===== src/rtl/input_conditioner_pkg.sv =====
// Shared helpers for the input conditioner: counter width derivation.
package input_conditioner_pkg;

   // Width needed to hold values 0..n-1, never narrower than one bit.
   function automatic int unsigned cnt_width(input int unsigned n);
      return (n <= 2) ? 1 : $clog2(n);
   endfunction

endpackage


===== src/rtl/conditioner_channel.sv =====
// One input channel: 2-flop sync, counter debounce, edge pulses and long-press detection.
module conditioner_channel
   import input_conditioner_pkg::*;
#(
   parameter int unsigned STABLE_CYCLES = 65536,
   parameter int unsigned HOLD_CYCLES   = 50000000,
   parameter bit          INVERT        = 1'b0,
   parameter bit          RESET_VALUE   = 1'b0
) (
   input  logic clk,
   input  logic rst_n,
   input  logic dirty_i,
   input  logic enable_i,
   output logic clean_o,
   output logic rise_o,
   output logic fall_o,
   output logic held_o,
   output logic hold_pulse_o
);

   localparam int unsigned SW = cnt_width(STABLE_CYCLES);
   localparam int unsigned HW = cnt_width(HOLD_CYCLES + 1);
   localparam logic [SW-1:0] StableMax = SW'(STABLE_CYCLES - 1);
   localparam logic [HW-1:0] HoldMax   = HW'(HOLD_CYCLES);

   logic          s1_q, s2_q, level;
   logic [SW-1:0] stable_q, stable_d;
   logic [HW-1:0] hold_q, hold_d;
   logic          clean_q, clean_d, rise_q, rise_d, fall_q, fall_d;
   logic          held_q, held_d, hold_pulse_q, hold_pulse_d;

   assign level = s2_q ^ INVERT;

   always_comb begin
      stable_d     = '0;
      clean_d      = clean_q;
      rise_d       = 1'b0;
      fall_d       = 1'b0;
      hold_d       = hold_q;
      held_d       = held_q;
      hold_pulse_d = 1'b0;
      if (enable_i) begin
         if (level != clean_q) begin
            if (stable_q == StableMax) begin
               clean_d = level;
               rise_d  = level;
               fall_d  = ~level;
            end else begin
               stable_d = stable_q + 1'b1;
            end
         end
         // Clearing on the next clean level makes held drop on the same edge as fall.
         if (!clean_d) begin
            hold_d = '0;
            held_d = 1'b0;
         end else if (clean_q && (hold_q != HoldMax)) begin
            hold_d = hold_q + 1'b1;
            if (hold_d == HoldMax) begin
               held_d       = 1'b1;
               hold_pulse_d = 1'b1;
            end
         end
      end
   end

   always_ff @(posedge clk or negedge rst_n) begin
      if (!rst_n) begin
         s1_q         <= RESET_VALUE ^ INVERT;
         s2_q         <= RESET_VALUE ^ INVERT;
         stable_q     <= '0;
         hold_q       <= '0;
         clean_q      <= RESET_VALUE;
         rise_q       <= 1'b0;
         fall_q       <= 1'b0;
         held_q       <= 1'b0;
         hold_pulse_q <= 1'b0;
      end else begin
         s1_q         <= dirty_i;
         s2_q         <= s1_q;
         stable_q     <= stable_d;
         hold_q       <= hold_d;
         clean_q      <= clean_d;
         rise_q       <= rise_d;
         fall_q       <= fall_d;
         held_q       <= held_d;
         hold_pulse_q <= hold_pulse_d;
      end
   end

   assign clean_o      = clean_q;
   assign rise_o       = rise_q;
   assign fall_o       = fall_q;
   assign held_o       = held_q;
   assign hold_pulse_o = hold_pulse_q;

endmodule


===== src/rtl/input_conditioner.sv =====
// Multi-channel input conditioner: one independent conditioner_channel per pin.
module input_conditioner
   import input_conditioner_pkg::*;
#(
   parameter int unsigned          CHANNELS      = 8,
   parameter int unsigned          STABLE_CYCLES = 65536,
   parameter int unsigned          HOLD_CYCLES   = 50000000,
   parameter logic [CHANNELS-1:0]  INVERT        = '0,
   parameter logic [CHANNELS-1:0]  RESET_VALUE   = '0
) (
   input  logic                clk,
   input  logic                rst_n,
   input  logic [CHANNELS-1:0] dirty_i,
   input  logic [CHANNELS-1:0] enable_i,
   output logic [CHANNELS-1:0] clean_o,
   output logic [CHANNELS-1:0] rise_o,
   output logic [CHANNELS-1:0] fall_o,
   output logic [CHANNELS-1:0] held_o,
   output logic [CHANNELS-1:0] hold_pulse_o
);

   for (genvar i = 0; i < CHANNELS; i++) begin : g_ch
      conditioner_channel #(
         .STABLE_CYCLES (STABLE_CYCLES),
         .HOLD_CYCLES   (HOLD_CYCLES),
         .INVERT        (INVERT[i]),
         .RESET_VALUE   (RESET_VALUE[i])
      ) u_ch (
         .clk          (clk),
         .rst_n        (rst_n),
         .dirty_i      (dirty_i[i]),
         .enable_i     (enable_i[i]),
         .clean_o      (clean_o[i]),
         .rise_o       (rise_o[i]),
         .fall_o       (fall_o[i]),
         .held_o       (held_o[i]),
         .hold_pulse_o (hold_pulse_o[i])
      );
   end

endmodule


===== config.mk =====
export PLATFORM = ihp-sg13g2
export DESIGN_NAME = input_conditioner
export DESIGN_NICKNAME = d
export VERILOG_FILES = /design/src/rtl/input_conditioner_pkg.sv /design/src/rtl/conditioner_channel.sv /design/src/rtl/input_conditioner.sv
export SDC_FILE = /design/constraint.sdc
export NUM_CORES = 1
export LEC_CHECK = 0
export ABC_AREA = 0
export BUFFER_PORTS_ARGS = -buffer_cell sg13g2_buf_1
export CORE_MARGIN = 20
export CORE_UTILIZATION = 39
export CTS_CLUSTER_DIAMETER = 80
export DETAILED_ROUTE_END_ITERATION = 10
export PLACE_DENSITY_LB_ADDON = 0.12
export SYNTH_ARGS = -nofsm -noshare
export SYNTH_HDL_FRONTEND = slang
export SYNTH_SLANG_ARGS = --single-unit

===== constraint.sdc =====
create_clock -name clk -period 2.55 [get_ports clk]
set_clock_uncertainty 0.15 [all_clocks]
set_input_delay 0.3825 -clock clk [delete_from_list [all_inputs] [get_ports clk]]
set_output_delay 0.3825 -clock clk [all_outputs]
set_load 0.01 [all_outputs]

; Word level (Yosys, flattened, before mapping)
; Index checks and enable logic that the tools add are counted.
[totals]
elab_cells = 336
ff_bits = 392
output_inout_bits = 40
memories = 0
latchBits = 0
inputBits = 18
ramBits = 0
mem_bits_ro = 0
[op_classes]
n_addsub = 16
order_cmp = 0
div_mod_pow = 0
n_bitwise = 8
n_reduce_logical = 24
mux = 168
n_shift = 0
eq_ne = 48
mul = 0
[op_table]
columns = op, n
row1 = $mux W26, 16
row2 = $mux W16, 24
row3 = $add A26 B1 Y26 const B, 8
row4 = $eq A26 B26 Y1 const B, 8
row5 = $ne A26 B26 Y1 const B, 8
row6 = $add A16 B1 Y16 const B, 8
row7 = $eq A16 B16 Y1 const B, 8
row8 = $mux W1, 128
row9 = $ne A2 B2 Y1 const B, 16
row10 = $reduce_and A3 Y1, 8
row11 = $reduce_and A2 Y1, 8
row12 = $logic_and A1 B1 Y1, 8
row13 = $ne A1 B1 Y1, 8
row14 = $not A1 Y1, 8

; Longest topological paths before layout
; Gate-level depths: netlist of run 1.
[logic_depth]
word_depth = 6
mapped_depth = 12
depth_no_buf = 6

; Hierarchy
; Synthesis of run 1 repeated with hierarchy kept, for this count alone.
[hier_totals]
hier_cells = 2450
area_unflattened_um2 = 39299.7
[by_module_without_submodules]
columns = mod, area_each_um2, cells_per_inst, seq_area_each_um2, instances
row1 = conditioner_channel (g_ch[0].u_ch ...), 4933.1, 309, 2400.5, 7
row2 = conditioner_channel (g_ch[7].u_ch), 4768.1, 287, 2400.5, 1

; Least setup slack after synthesis of run 1
; OpenSTA, ideal clock, no wires.
[synth_timing]
path_type = register -> register
startpoint = register g_ch[3].u_ch.stable_q[0]
endpoint = register g_ch[3].u_ch.hold_q[7]
required_ns = 2.280
path_slack_ns = 0.824
period_less_slack_ns = 1.726
setup_time_ns = 0.120
path_buffers = 6
arrival_ns = 1.456
stages_incl_launch_ff = 13
cell_sequence = dfrbpq_1 -> buf_4 -> and4_1 -> buf_4 -> nand4_1 -> buf_4 -> nor4_2 -> mux2_1 -> buf_8 -> nor2_1 -> buf_4 -> buf_4 -> nor2_1
[synth_between]
elab_chain_len = 6
elab_cells_between_ends = 7
cone_classes = eq/ne: 2 / mux: 4 / reduce/logical: 1
[synth_lines]
columns = item, line_no
row1 = start: declaration, conditioner_channel.sv:27  ; logic [SW-1:0] stable_q, stable_d;
row2 = start signal: assignment, conditioner_channel.sv:80  ; stable_q <= stable_d;
row3 = $eq A16 B16 Y1 (*), conditioner_channel.sv:44  ; if (stable_q == StableMax) begin
row4 = $mux W1 (*), conditioner_channel.sv:44
row5 = $mux W1 (*), conditioner_channel.sv:43  ; if (level != clean_q) begin
row6 = $mux W1 (*), conditioner_channel.sv:42  ; if (enable_i) begin
row7 = $ne A2 B2 Y1 (no source line), -
row8 = $reduce_and A2 Y1 (no source line), -
row9 = end signal: assignment, conditioner_channel.sv:81  ; hold_q <= hold_d;
row10 = end: declaration, conditioner_channel.sv:28  ; logic [HW-1:0] hold_q, hold_d;
; Every way passes the cells marked *; elsewhere a longest branch is shown, timed or not. The select of a mux whose other input is x is not followed.
; A chain may end at the register's enable or synchronous reset.

; Final worst setup path of run 1
[layout_timing]
startpoint = register g_ch[5].u_ch.hold_q[14]
endpoint = register g_ch[5].u_ch.hold_q[18]
[layout_between]
elab_chain_len = 4
elab_cells_between_ends = 7
cone_classes = add/sub: 1 / eq/ne: 2 / mux: 2 / reduce/logical: 2
[layout_lines]
columns = item, line_no
row1 = start: declaration, conditioner_channel.sv:28
row2 = start signal: assignment, conditioner_channel.sv:81
row3 = "parallel branches: the longest is 4 deep, another holds $add A26 B1 Y26", -
; Several ways; the timed one is not identified. The select of a mux whose other input is x is not followed.

==> results.md, run 1 <==
* I/O pins at 58
* Crit-path leading delay family: simple AND/OR/NAND/NOR gates
* Most frequent cells in the layout: dfrbpq_1 (392), nor2_1 (255), buf_1 (222)
* Clk sinks at 392
* Power share of the sequential group at 57.1%
* Final min period at 2.237 ns
* Slew headroom at 76.36%
* Largest net degree at the start of global routing at 9
* Highest clock rate at 447.0 MHz
* Cts bufs inserted at 62
* Resize count post-CTS at 0
* Top cell type's share of synthesized area at 46.67%
* Total track usage at 6.423%
* Metal3 wire length at 30,240 µm
* Vias per cell at 6.566
* Root Driver: buf_16
* # rows at 85
* CTS HTree Levels at 3
* Metal4 WL at 805 µm
* Dpl hpwl at 48,080 µm
* Syn Area/Cell at 15.54 µm²
* Internal Pwr Total at 13.17 mW
* Port bufs at 57
* Worst vdd ir at 4.784 mV
* Drt wl/cell at 25.73 µm
* CP Buf/Inv Count at 2
* Req. time, crit path at 2.55 ns
* Synth Cell Area at 41,150 µm²
* Most common cell after layout, fill and taps aside: dfrbpq_1
* Crit-path cells: nand2_1 -> nor4_1 -> nand4_1 -> a221oi_1 -> buf_1 -> buf_1 -> a21oi_1 -> o21ai_1
* Grt total ovfl at 0
* Total number of vias at 16,840
* Initial antenna violation count at 0
* Tcrit/Tclk final at 87.73%
* Final wirelength at 65,990 µm
* Metal2 wire length at 34,950 µm
* Clock Path Buffers at 3
* Most numerous cell on the critical path: buf_1
* #FFs+latches synth at 392
* First-pass iteration count of the detailed router at 5
* Top cells by area, synth: dfrbpq_1 (47%), nor2_1 (4.5%), buf_1 (3.7%)
* Clk pwr share at 35.5%
* DRT iter0 DRCs at 763
* Mapped Cells at 2,647
* Syn_nets at 2,665
* Clock latency on the worst-skew pair at 0.29 ns
* Dominant synthesized flop cell: dfrbpq_1
* Worst Tran Pin Value at 0.5928 ns
* Synth area leader: dfrbpq_1
* LEAKAGE at 4068 nW
* Worst EP arrival at 2.24 ns
* Die Y-Extent at 364.8 µm
* Final ANT Viol Nets at 0
* Final-stage net count at 2,563
* Distinct cells, synth at 33
* Die W at 364.8 µm
* Max-fanout violation count at 0
* Ys Warns at 1
* Worst min path class: flip-flop to flip-flop
* Pins Over Slew Limit at 0
* CP peak stage delay at 0.51 ns
* Design Power at 16.19 mW
* Pwr dens at 382.1 nW/µm²
* Share of cells above drive strength 1 at 4.016%
* TNS Setup at 0 ns
* Placed Instance Area at 39,120 µm²
* CP Capture Type: flip-flop
* Antenna diodes at 0
* Uppermost layer routed: Metal4
* Outcome: finished clean
* Starting Density at 39.47%
* Area of the die at 133,100 µm²
* Max Fanout on Critical Path at 8
* Sequential-to-total area share from yosys stat at 46.67%
* Startpoint Class: flip-flop
* CORE AREA at 104,300 µm²
* Vias in the first global route at 17,200
* P&R area growth vs syn at 2.981%
* GPL Wtd Cong at 0.4693
* Setup violators final at 0
* Final Hold Vio Count at 0
* Clock transition at the registers of the reported paths at 0.03 ns
* Unrepaired setup endpoints after global routing: false
* Setup CP Type: flip-flop to flip-flop
* First-pass GRT wire length at 107,100 µm
* Well Taps at 0
* CTS tree: built
* Fin area at 42,370 µm²
* Combinational Power Share at 7.4%
* Sw frac at 18.61%
* Max cap viols at 0
* # DRC at 0
* CP max-delay cell: a221oi_1
* Net Switching at 3.013 mW
==> cells by family (layout without fill, tap and decap cells) <==
family                    Yosys count  in the layout  synth area share [%]
AOI/OAI and AO/OA                 334            334                 8.115
muxes                              26             26                 1.147
buffers and inverters             536            454                 10.84
xor gates and xnor gates          185            185                 6.527
and+or+nand+nor                  1174           1174                 26.70
DFF                               392            392                 46.67
==> flip-flops by register name, summed over array words and instances, names as in the netlist <==
name,flops
g_ch.u_ch.clean_o,8
g_ch.u_ch.stable_q,128
g_ch.u_ch.level,8
g_ch.u_ch.s1_q,8
g_ch.u_ch.fall_o,8
g_ch.u_ch.held_o,8
g_ch.u_ch.hold_q,208
g_ch.u_ch.rise_o,8
g_ch.u_ch.hold_pulse_o,8
==> synthesized netlist by cell type (37+ instances only) <==
cell      instances
a21o_1           61
a21oi_1          99
a22oi_1          37
and2_1           52
and3_1           44
and4_1           47
buf_1           208
buf_2           148
dfrbpq_1        392
inv_1           129
nand2_1         201
nand3_1         166
nand4_1         110
nor2_1          255
nor3_1           71
nor4_1           81
o21ai_1         133
xnor2_1          83
xor2_1          102
==> routing by layer <==
layer / global-route usage, % / up-vias
Metal4: 0 / 0
Metal1: - / 8966
Metal5: 0 / -
Metal3: 10.84 / 169
Metal2: 15.26 / 7706
==> through the flow <==
| step | util (%) | hold WS (ns) | worst slack, ns | std cells |
|---|---|---|---|---|
| after global routing | 40.64 | 0.04483 | 0.1642 | 2565 |
| final | 40.64 | 0.04014 | 0.3130 | 2565 |
| after CTS | 40.64 | 0.03664 | 0.3660 | 2565 |
| after floorplan | - | 0.03358 | 0.8237 | 2647 |
| after global placement | 37.53 | 0.03549 | 0.3873 | 2473 |
| after detailed placement | 37.53 | 0.03532 | 0.3674 | 2473 |
==> path summary, 6_finish.rpt <==
| kind | endpoint | from | slack (ns) | depth (start not counted) |
|---|---|---|---|---|
| worst max register to register | g_ch[5].u_ch.hold_q[18]$_DFFE_PN0P_ | g_ch[5].u_ch.hold_q[14]$_DFFE_PN0P_ | 0.31 | 8 |
| worst max-delay path | g_ch[5].u_ch.hold_q[18]$_DFFE_PN0P_ | g_ch[5].u_ch.hold_q[14]$_DFFE_PN0P_ | 0.31 | 8 |
| worst min-delay path | g_ch[6].u_ch.level$_DFF_PN0_ | g_ch[6].u_ch.s1_q$_DFF_PN0_ | 0.04 | 0 |
| worst min register to register | g_ch[6].u_ch.level$_DFF_PN0_ | g_ch[6].u_ch.s1_q$_DFF_PN0_ | 0.04 | 0 |
| min in group asynchronous | g_ch[1].u_ch.stable_q[3]$_DFF_PN0_ | rst_n | 0.59 | 2 |
| max in group asynchronous | g_ch[3].u_ch.rise_o$_DFF_PN0_ | rst_n | 1.19 | 4 |
==> power by group through the flow <==
stage	combinational, mW	sequential, mW	clock, mW
after floorplan	1.26	9.05	0
after global placement	1.18	9.30	0
after global routing	1.36	9.29	6.10
final	1.20	9.24	5.75
after detailed placement	1.19	9.31	0
after CTS	1.21	9.24	5.86
==> what timing repair did <==
action	in CTS	in global routing
endpoints found under the hold margin	8	0
hold buffers	8	0
setup buffers	0	0
==> worst register-to-register path, stage by stage (launching register included) <==
cell	delay, ns
dfrbpq_1	0.21
nand2_1	0.11
nor4_1	0.26
nand4_1	0.33
a221oi_1	0.51
buf_1	0.28
buf_1	0.12
a21oi_1	0.04
o21ai_1	0.10
==> layout make-up <==
| class | instances | area [µm²] |
|---|---|---|
| fillers | 6361 | 61880 |
| clock buffers | 68 | 3019 |
| multi-input cells | 1719 | 17480 |
| repair buffers | 240 | 1858 |
| flip-flops and latches | 392 | 19200 |
| inverters | 130 | 709.4 |
| clock inverters | 16 | 99.79 |
No activity file was read; power rests on OpenSTA's default activity.
==> run 2, diff against run 1 <==
==> constraint.sdc (replaced) <==
create_clock -name clk -period 2.8 [get_ports clk]
set_clock_uncertainty 0.15 [all_clocks]
set_input_delay 0.42 -clock clk [delete_from_list [all_inputs] [get_ports clk]]
set_output_delay 0.42 -clock clk [all_outputs]
set_load 0.01 [all_outputs]
==> run 2 against run 1 <==
  * Critical path type unchanged
  * Non-clock buffer count decreased by 11
  * Design area is 0.22% lower
  * Sequential cell count did not move
  * Worst hold slack barely moved
  * First-iteration DRC count decreased by 6.4%
  * Utilization down 0.089 points
  * Clock power shrank 8.9%
  * Largest cell class unchanged
  * Fmax increased by 5.0%
  * Critical endpoint is now g_ch[6].u_ch.hold_q[9]$_DFFE_PN0P_
  * Sequential share of layout area up 0.099 points
  * Largest power group unchanged
  * Sequential power is 8.9% lower
==> results.md, run 2 (synthesized netlist as in run 1, its figures left out) <==
* Worst Tran Pin Value at 0.6317 ns (was 0.5928 ns)
* TNS Setup at 0 ns (unchanged)
* Final Hold Vio Count at 0 (unchanged)
* Final wirelength at 65,430 µm (was 65,990 µm)
* Well Taps at 0 (unchanged)
* Clock Path Buffers at 3 (unchanged)
* Pwr dens at 348.7 nW/µm² (was 382.1 nW/µm²)
* Metal4 Track Usage GR at 0% (unchanged)
* Share of cells above drive strength 1 at 4.119% (was 4.016%)
* Total number of vias at 16,910 (was 16,840)
* Max Fanout on Critical Path at 8 (unchanged)
* Combinational Power Share at 7.4% (about the same)
* DRT iter0 DRCs at 714 (was 763)
* Most common cell after layout, fill and taps aside: dfrbpq_1 (unchanged)
* Vias per cell at 6.634 (was 6.566)
* # DRC at 0 (unchanged)
* Final-stage net count at 2,552 (was 2,563)
* Global routing Metal2 resource utilization at 15.11% (was 15.26%)
* Top reg by flops: g_ch.u_ch.hold_q (unchanged)
* Metal3 Track Usage GR at 10.71% (was 10.84%)
* Outcome: finished clean (unchanged)
* Slew headroom at 74.81% (was 76.36%)
* Total track usage at 6.352% (was 6.423%)
* Max cap viols at 0 (unchanged)
* CORE AREA at 104,300 µm² (unchanged)
* Tcrit/Tclk final at 76.11% (was 87.73%)
* Clk sinks at 392 (unchanged)
* Max-fanout violation count at 0 (unchanged)
* Final min period at 2.131 ns (was 2.237 ns)
* Drt wl/cell at 25.67 µm (was 25.73 µm)
* Unrepaired setup endpoints after global routing: false (unchanged)
* Resize count post-CTS at 0 (unchanged)
* Clock latency on the worst-skew pair at 0.29 ns (about the same)
* CP Capture Type: flip-flop (unchanged)
* Sw frac at 18.47% (was 18.61%)
* Area of the die at 133,100 µm² (unchanged)
* Dpl hpwl at 48,100 µm (was 48,080 µm)
* Worst vdd ir at 6.573 mV (was 4.784 mV)
* Setup CP Type: flip-flop to flip-flop (unchanged)
* I/O pins at 58 (unchanged)
* First-pass iteration count of the detailed router at 4 (was 5)
* Cts bufs inserted at 62 (unchanged)
* Gr busiest metal: Metal2 (unchanged)
* Internal Pwr Total at 12.02 mW (was 13.17 mW)
* Starting Density at 39.47% (unchanged)
* P&R area growth vs syn at 2.756% (was 2.981%)
* Root Driver: buf_16 (unchanged)
* Setup WS pre-CTS at 0.6493 ns (was 0.3674 ns)
* Worst EP arrival at 2.14 ns (was 2.24 ns)
* Fill cell count at 6,412 (was 6,361)
* Final ANT Viol Nets at 0 (unchanged)
* Most frequent cells in the layout: dfrbpq_1 (392), nor2_1 (255), buf_1 (211) (was dfrbpq_1 (392), nor2_1 (255), buf_1 (222))
* First-pass GRT wire length at 106,700 µm (was 107,100 µm)
* Pins Over Slew Limit at 0 (unchanged)
* Largest net degree at the start of global routing at 9 (unchanged)
* Die W at 364.8 µm (unchanged)
* Net Switching at 2.723 mW (was 3.013 mW)
* Clk pwr share at 35.5% (about the same)
* Grt total ovfl at 0 (unchanged)
* Max FFs per register at 208 (unchanged)
* # rows at 85 (unchanged)
* GPL Wtd Cong at 0.4710 (was 0.4693)
* Clock transition at the registers of the reported paths at 0.02 ns (was 0.03 ns)
* CTS HTree Levels at 3 (unchanged)
* Worst min path class: flip-flop to flip-flop (unchanged)
* Die Y-Extent at 364.8 µm (unchanged)
* LEAKAGE at 4064 nW (was 4068 nW)
* CTS tree: built (unchanged)
* Final Worst Setup Slack at 0.6690 ns (was 0.3130 ns)
* Power share of the sequential group at 57.1% (about the same)
* Highest clock rate at 469.3 MHz (was 447.0 MHz)
* Port bufs at 57 (unchanged)
* Req. time, crit path at 2.81 ns (was 2.55 ns)
* Vias in the first global route at 17,300 (was 17,200)
* Startpoint Class: flip-flop (unchanged)
* Initial antenna violation count at 0 (unchanged)
* Largest regs: g_ch.u_ch.hold_q x208, g_ch.u_ch.stable_q x128 (unchanged)
* Setup violators final at 0 (unchanged)
* Antenna diodes at 0 (unchanged)
==> run 2: cell count changes in the layout (fill, tap and decap cells not counted) <==
| cell | before | now |
|---|---|---|
| inv_1 | 138 | 134 |
| inv_2 | 8 | 5 |
| dlygate4sd3_1 | 8 | 5 |
| inv_4 | 0 | 2 |
| buf_2 | 7 | 10 |
| buf_1 | 222 | 211 |
| buf_16 | 65 | 66 |
| buf_4 | 2 | 1 |
==> run 2: layout make-up <==
class / count / area [µm²] / area share, %
Sequential cell: 392 / 19200 / 45.42
Multi-Input combinational cell: 1719 / 17480 / 41.35
Clock buffer: 68 / 3041 / 7.193
Timing Repair Buffer: 229 / 1765 / 4.176
Inverter: 130 / 709.4 / 1.678
Clock inverter: 11 / 78.02 / 0.1845
==> run 2: routing by layer <==
| metal | share of wire, % | up-vias | routed length, µm |
|---|---|---|---|
| Metal5 | 0.0046 | - | 3 |
| Metal4 | 1.1 | 2 | 710 |
| Metal3 | 46 | 186 | 30080 |
| Metal2 | 53 | 7792 | 34630 |
| Metal1 | - | 8930 | - |
==> run 2: what timing repair did <==
| item | in CTS | in global routing |
|---|---|---|
| hold buffers | 1 | 4 |
| setup buffers | 0 | 0 |
| hold endpoints to repair | 1 | 4 |
==> run 2: worst paths after layout <==
kind | slack, ns | end | depth (start not counted) | from
setup / recovery | 0.67 | g_ch[6].u_ch.hold_q[9]$_DFFE_PN0P_ | 8 | g_ch[6].u_ch.stable_q[0]$_DFF_PN0_
hold / removal | 0.04 | g_ch[6].u_ch.level$_DFF_PN0_ | 0 | g_ch[6].u_ch.s1_q$_DFF_PN0_
setup reg to reg | 0.67 | g_ch[6].u_ch.hold_q[9]$_DFFE_PN0P_ | 8 | g_ch[6].u_ch.stable_q[0]$_DFF_PN0_
hold reg to reg | 0.04 | g_ch[6].u_ch.level$_DFF_PN0_ | 0 | g_ch[6].u_ch.s1_q$_DFF_PN0_
max in group asynchronous | 1.34 | g_ch[5].u_ch.hold_q[17]$_DFFE_PN0P_ | 4 | rst_n
min in group asynchronous | 0.42 | g_ch[1].u_ch.s1_q$_DFF_PN0_ | 1 | rst_n
==> run 2: power by group through the flow <==
stage / sequential [mW] / clock (mW) / combinational (mW)
3_3_place_gp: 8.47 / 0 / 1.07
5_1_grt: 8.46 / 5.53 / 1.24
4_1_cts: 8.42 / 5.33 / 1.10
6_report: 8.42 / 5.24 / 1.09
3_5_place_dp: 8.48 / 0 / 1.09
2_1_floorplan: 8.24 / 0 / 1.14
==> run 2: critical path, cell delays in order, from the launching register on <==
cell and delay, ns:
dfrbpq_1 0.22, nand4_1 0.31, nor3_1 0.42, nand3b_1 0.24
and3_1 0.19, buf_1 0.15, buf_1 0.16, a21oi_1 0.10
a22oi_1 0.06
==> run 2: metrics by stage <==
step	total power [mW]	utilization, %	cells	cell area, µm²	hold slack [ns]
after floorplan	9.384	-	2647	41150	0.03358
after global placement	9.545	37.48	2465	39080	0.03481
after detailed placement	9.566	37.48	2465	39080	0.03564
after CTS	14.85	40.49	2545	42210	0.00008482
after global routing	15.23	40.55	2549	42280	0.004669
final	14.74	40.55	2549	42280	0.04020
==> run 3, diff against run 2 <==
==> constraint.sdc (replaced) <==
create_clock -name clk -period 2 [get_ports clk]
set_clock_uncertainty 0.15 [all_clocks]
set_input_delay 0.3 -clock clk [delete_from_list [all_inputs] [get_ports clk]]
set_output_delay 0.3 -clock clk [all_outputs]
set_load 0.01 [all_outputs]
==> run 3 against run 2 <==
  * Sequential share of layout area decreased by 0.68 points
  * Critical path depth unchanged
  * Design area grew 1.5%
  * Register-to-register slack got worse by 0.51 ns
  * Power up 41%
  * Clock-buffer cell count did not move
  * Fmax up 16%
  * Non-clock buffer count up 68
==> results.md, run 3 (synthesized netlist as in run 1, its figures left out) <==
* Cts bufs inserted at 62 (unchanged)
* Die W at 364.8 µm (unchanged)
* CTS HTree Levels at 3 (unchanged)
* Highest clock rate at 543.6 MHz (was 469.3 MHz)
* Net Switching at 3.863 mW (was 2.723 mW)
* Area of the die at 133,100 µm² (unchanged)
* Setup violators final at 0 (unchanged)
* Hold wc startpoint: g_ch[2].u_ch.s1_q$_DFF_PN0_ (was g_ch[6].u_ch.s1_q$_DFF_PN0_)
* Dpl hpwl at 49,640 µm (was 48,100 µm)
* Reg2reg setup slack at 0.16 ns (was 0.67 ns)
* Final wirelength at 67,240 µm (was 65,430 µm)
* Clock latency on the worst-skew pair at 0.29 ns (about the same)
* Largest net degree at the start of global routing at 9 (unchanged)
* Outcome: finished clean (unchanged)
* R2R depth at 8 (unchanged)
* Global routing Metal2 resource utilization at 15.92% (was 15.11%)
* Antenna diodes at 0 (unchanged)
* Clock transition at the registers of the reported paths at 0.02 ns (about the same)
* Final-stage net count at 2,620 (was 2,552)
* DRT iter0 DRCs at 780 (was 714)
* Metal3 Track Usage GR at 10.90% (was 10.71%)
* Hold endpoint: g_ch[2].u_ch.level$_DFF_PN0_ (was g_ch[6].u_ch.level$_DFF_PN0_)
* TNS Setup at 0 ns (unchanged)
* Starting Density at 39.47% (unchanged)
* Req. time, crit path at 2.01 ns (was 2.81 ns)
* CP Capture Type: flip-flop (unchanged)
* I/O pins at 58 (unchanged)
* Worst reg2reg path startpoint: g_ch[2].u_ch.stable_q[1]$_DFF_PN0_ (was g_ch[6].u_ch.stable_q[0]$_DFF_PN0_)
* Clk sinks at 392 (unchanged)
* Max-fanout violation count at 0 (unchanged)
* Worst vdd ir at 21.43 mV (was 6.573 mV)
* Share of cells above drive strength 1 at 4.547% (was 4.119%)
* Final min period at 1.840 ns (was 2.131 ns)
* First-pass iteration count of the detailed router at 5 (was 4)
* Die Y-Extent at 364.8 µm (unchanged)
* CORE AREA at 104,300 µm² (unchanged)
* Tcrit/Tclk final at 91.98% (was 76.11%)
* Worst min path class: flip-flop to flip-flop (unchanged)
* Final hold slack at 0.04066 ns (was 0.04020 ns)
* Pwr dens at 484.0 nW/µm² (was 348.7 nW/µm²)
* Total track usage at 6.585% (was 6.352%)
* Total number of vias at 17,140 (was 16,910)
* Root Driver: buf_16 (unchanged)
* Drt wl/cell at 25.69 µm (was 25.67 µm)
* Vias in the first global route at 17,630 (was 17,300)
* Worst Tran Pin Value at 0.3690 ns (was 0.6317 ns)
* Cell count of the worst hold path at 0 (unchanged)
* P&R area growth vs syn at 4.326% (was 2.756%)
* Metal4 Track Usage GR at 0% (unchanged)
* Worst R2R End: g_ch[2].u_ch.hold_q[13]$_DFFE_PN0P_ (was g_ch[6].u_ch.hold_q[9]$_DFFE_PN0P_)
* Gr busiest metal: Metal2 (unchanged)
* Unrepaired setup endpoints after global routing: false (unchanged)
* Max cap viols at 0 (unchanged)
* Top reg by flops: g_ch.u_ch.hold_q (unchanged)
* Sw frac at 18.59% (was 18.47%)
* Clk pwr share at 35.6% (was 35.5%)
* Setup CP Type: flip-flop to flip-flop (unchanged)
* LEAKAGE at 4025 nW (was 4064 nW)
* Resize count post-CTS at 0 (unchanged)
* Vias per cell at 6.549 (was 6.634)
* Final Hold Vio Count at 0 (unchanged)
* # DRC at 0 (unchanged)
* Most common cell after layout, fill and taps aside: dfrbpq_1 (unchanged)
* GPL Wtd Cong at 0.4716 (was 0.4710)
* Internal Pwr Total at 16.91 mW (was 12.02 mW)
* CTS tree: built (unchanged)
* Power share of the sequential group at 56.7% (was 57.1%)
* Worst EP arrival at 1.85 ns (was 2.14 ns)
* Max FFs per register at 208 (unchanged)
* Slew headroom at 85.28% (was 74.81%)
* Port bufs at 57 (unchanged)
* Most frequent cells in the layout: dfrbpq_1 (392), buf_1 (262), nor2_1 (255) (was dfrbpq_1 (392), nor2_1 (255), buf_1 (211))
* # rows at 85 (unchanged)
* Max Fanout on Critical Path at 7 (was 8)
* Combinational Power Share at 7.7% (was 7.4%)
* Final ANT Viol Nets at 0 (unchanged)
* Largest regs: g_ch.u_ch.hold_q x208, g_ch.u_ch.stable_q x128 (unchanged)
* Initial antenna violation count at 0 (unchanged)
* Pins Over Slew Limit at 0 (unchanged)
* Startpoint Class: flip-flop (unchanged)
* Well Taps at 0 (unchanged)
* Clock Path Buffers at 3 (unchanged)
* First-pass GRT wire length at 110,200 µm (was 106,700 µm)
* Grt total ovfl at 0 (unchanged)
==> run 3: changes by cell type in the layout (fill, tap and decap cells not counted), sizes merged <==
cell / previous run / this run
buf: 292 / 357
dlygate4sd3: 5 / 8
==> run 3: through the flow <==
step,power (mW),utilization (%),cell area (µm²),setup WS [ns],std cells
floorplan,13.14,-,41150,0.2737,2647
global placement,13.43,38.00,39610,0.1324,2524
detailed placement,13.46,38.00,39610,0.07089,2524
CTS,20.93,41.13,42880,0.06391,2611
global route,21.50,41.17,42930,0.03488,2617
finish,20.78,41.17,42930,0.1605,2617
==> run 3: area by class of cell <==
class,count,area (µm²)
Fill cell,6413,61330
Inverter,130,709.4
Multi-Input combinational cell,1719,17480
Clock buffer,68,3063
Clock inverter,11,74.39
Timing Repair Buffer,297,2393
Sequential cell,392,19200
==> run 3: how the worst max path moves through the flow <==
stage	from	cells after the start	to	slack, ns
floorplan	g_ch[3].u_ch.stable_q[0]$_DFF_PN0_	12	g_ch[3].u_ch.hold_q[7]$_DFFE_PN0P_	0.27
global placement	g_ch[0].u_ch.hold_q[21]$_DFFE_PN0P_	7	g_ch[0].u_ch.hold_q[24]$_DFFE_PN0P_	0.13
detailed placement	g_ch[0].u_ch.hold_q[21]$_DFFE_PN0P_	7	g_ch[0].u_ch.hold_q[24]$_DFFE_PN0P_	0.07
CTS	g_ch[0].u_ch.hold_q[21]$_DFFE_PN0P_	7	g_ch[0].u_ch.hold_q[17]$_DFFE_PN0P_	0.06
global route	g_ch[2].u_ch.stable_q[1]$_DFF_PN0_	8	g_ch[2].u_ch.hold_q[11]$_DFFE_PN0P_	0.03
finish	g_ch[2].u_ch.stable_q[1]$_DFF_PN0_	8	g_ch[2].u_ch.hold_q[13]$_DFFE_PN0P_	0.16
==> run 3: power groups by stage <==
| stage | sequential (mW) | clock (mW) | combinational (mW) |
|---|---|---|---|
| floorplan | 11.5 | 0 | 1.60 |
| finish | 11.8 | 7.39 | 1.60 |
| detailed placement | 11.9 | 0 | 1.59 |
| global placement | 11.8 | 0 | 1.58 |
| global route | 11.8 | 7.84 | 1.82 |
| CTS | 11.8 | 7.54 | 1.61 |
==> run 3: timing repair <==
action	4_1_cts	5_1_grt
setup buffers	0	6
hold buffers	8	0
endpoints found under the setup margin	0	24
endpoints found under the hold margin	8	0
==> run 3: worst max-delay path, stage by stage (launching register included) <==
cell and delay (ns):
dfrbpq_1 0.22, nand4_1 0.19, nor4_2 0.27, mux2_1 0.26, nor3_2 0.14, buf_8 0.12, buf_1 0.13, nand4_1 0.13
a22oi_1 0.10
==> run 3: layer usage <==
| layer | wire length, µm | part of all wire, % | up-vias |
|---|---|---|---|
| Metal4 | 899 | 1.3 | 4 |
| Metal2 | 35660 | 53 | 7887 |
| Metal1 | - | - | 9076 |
| Metal3 | 30670 | 46 | 171 |
| Metal5 | 7 | 0.010 | - |
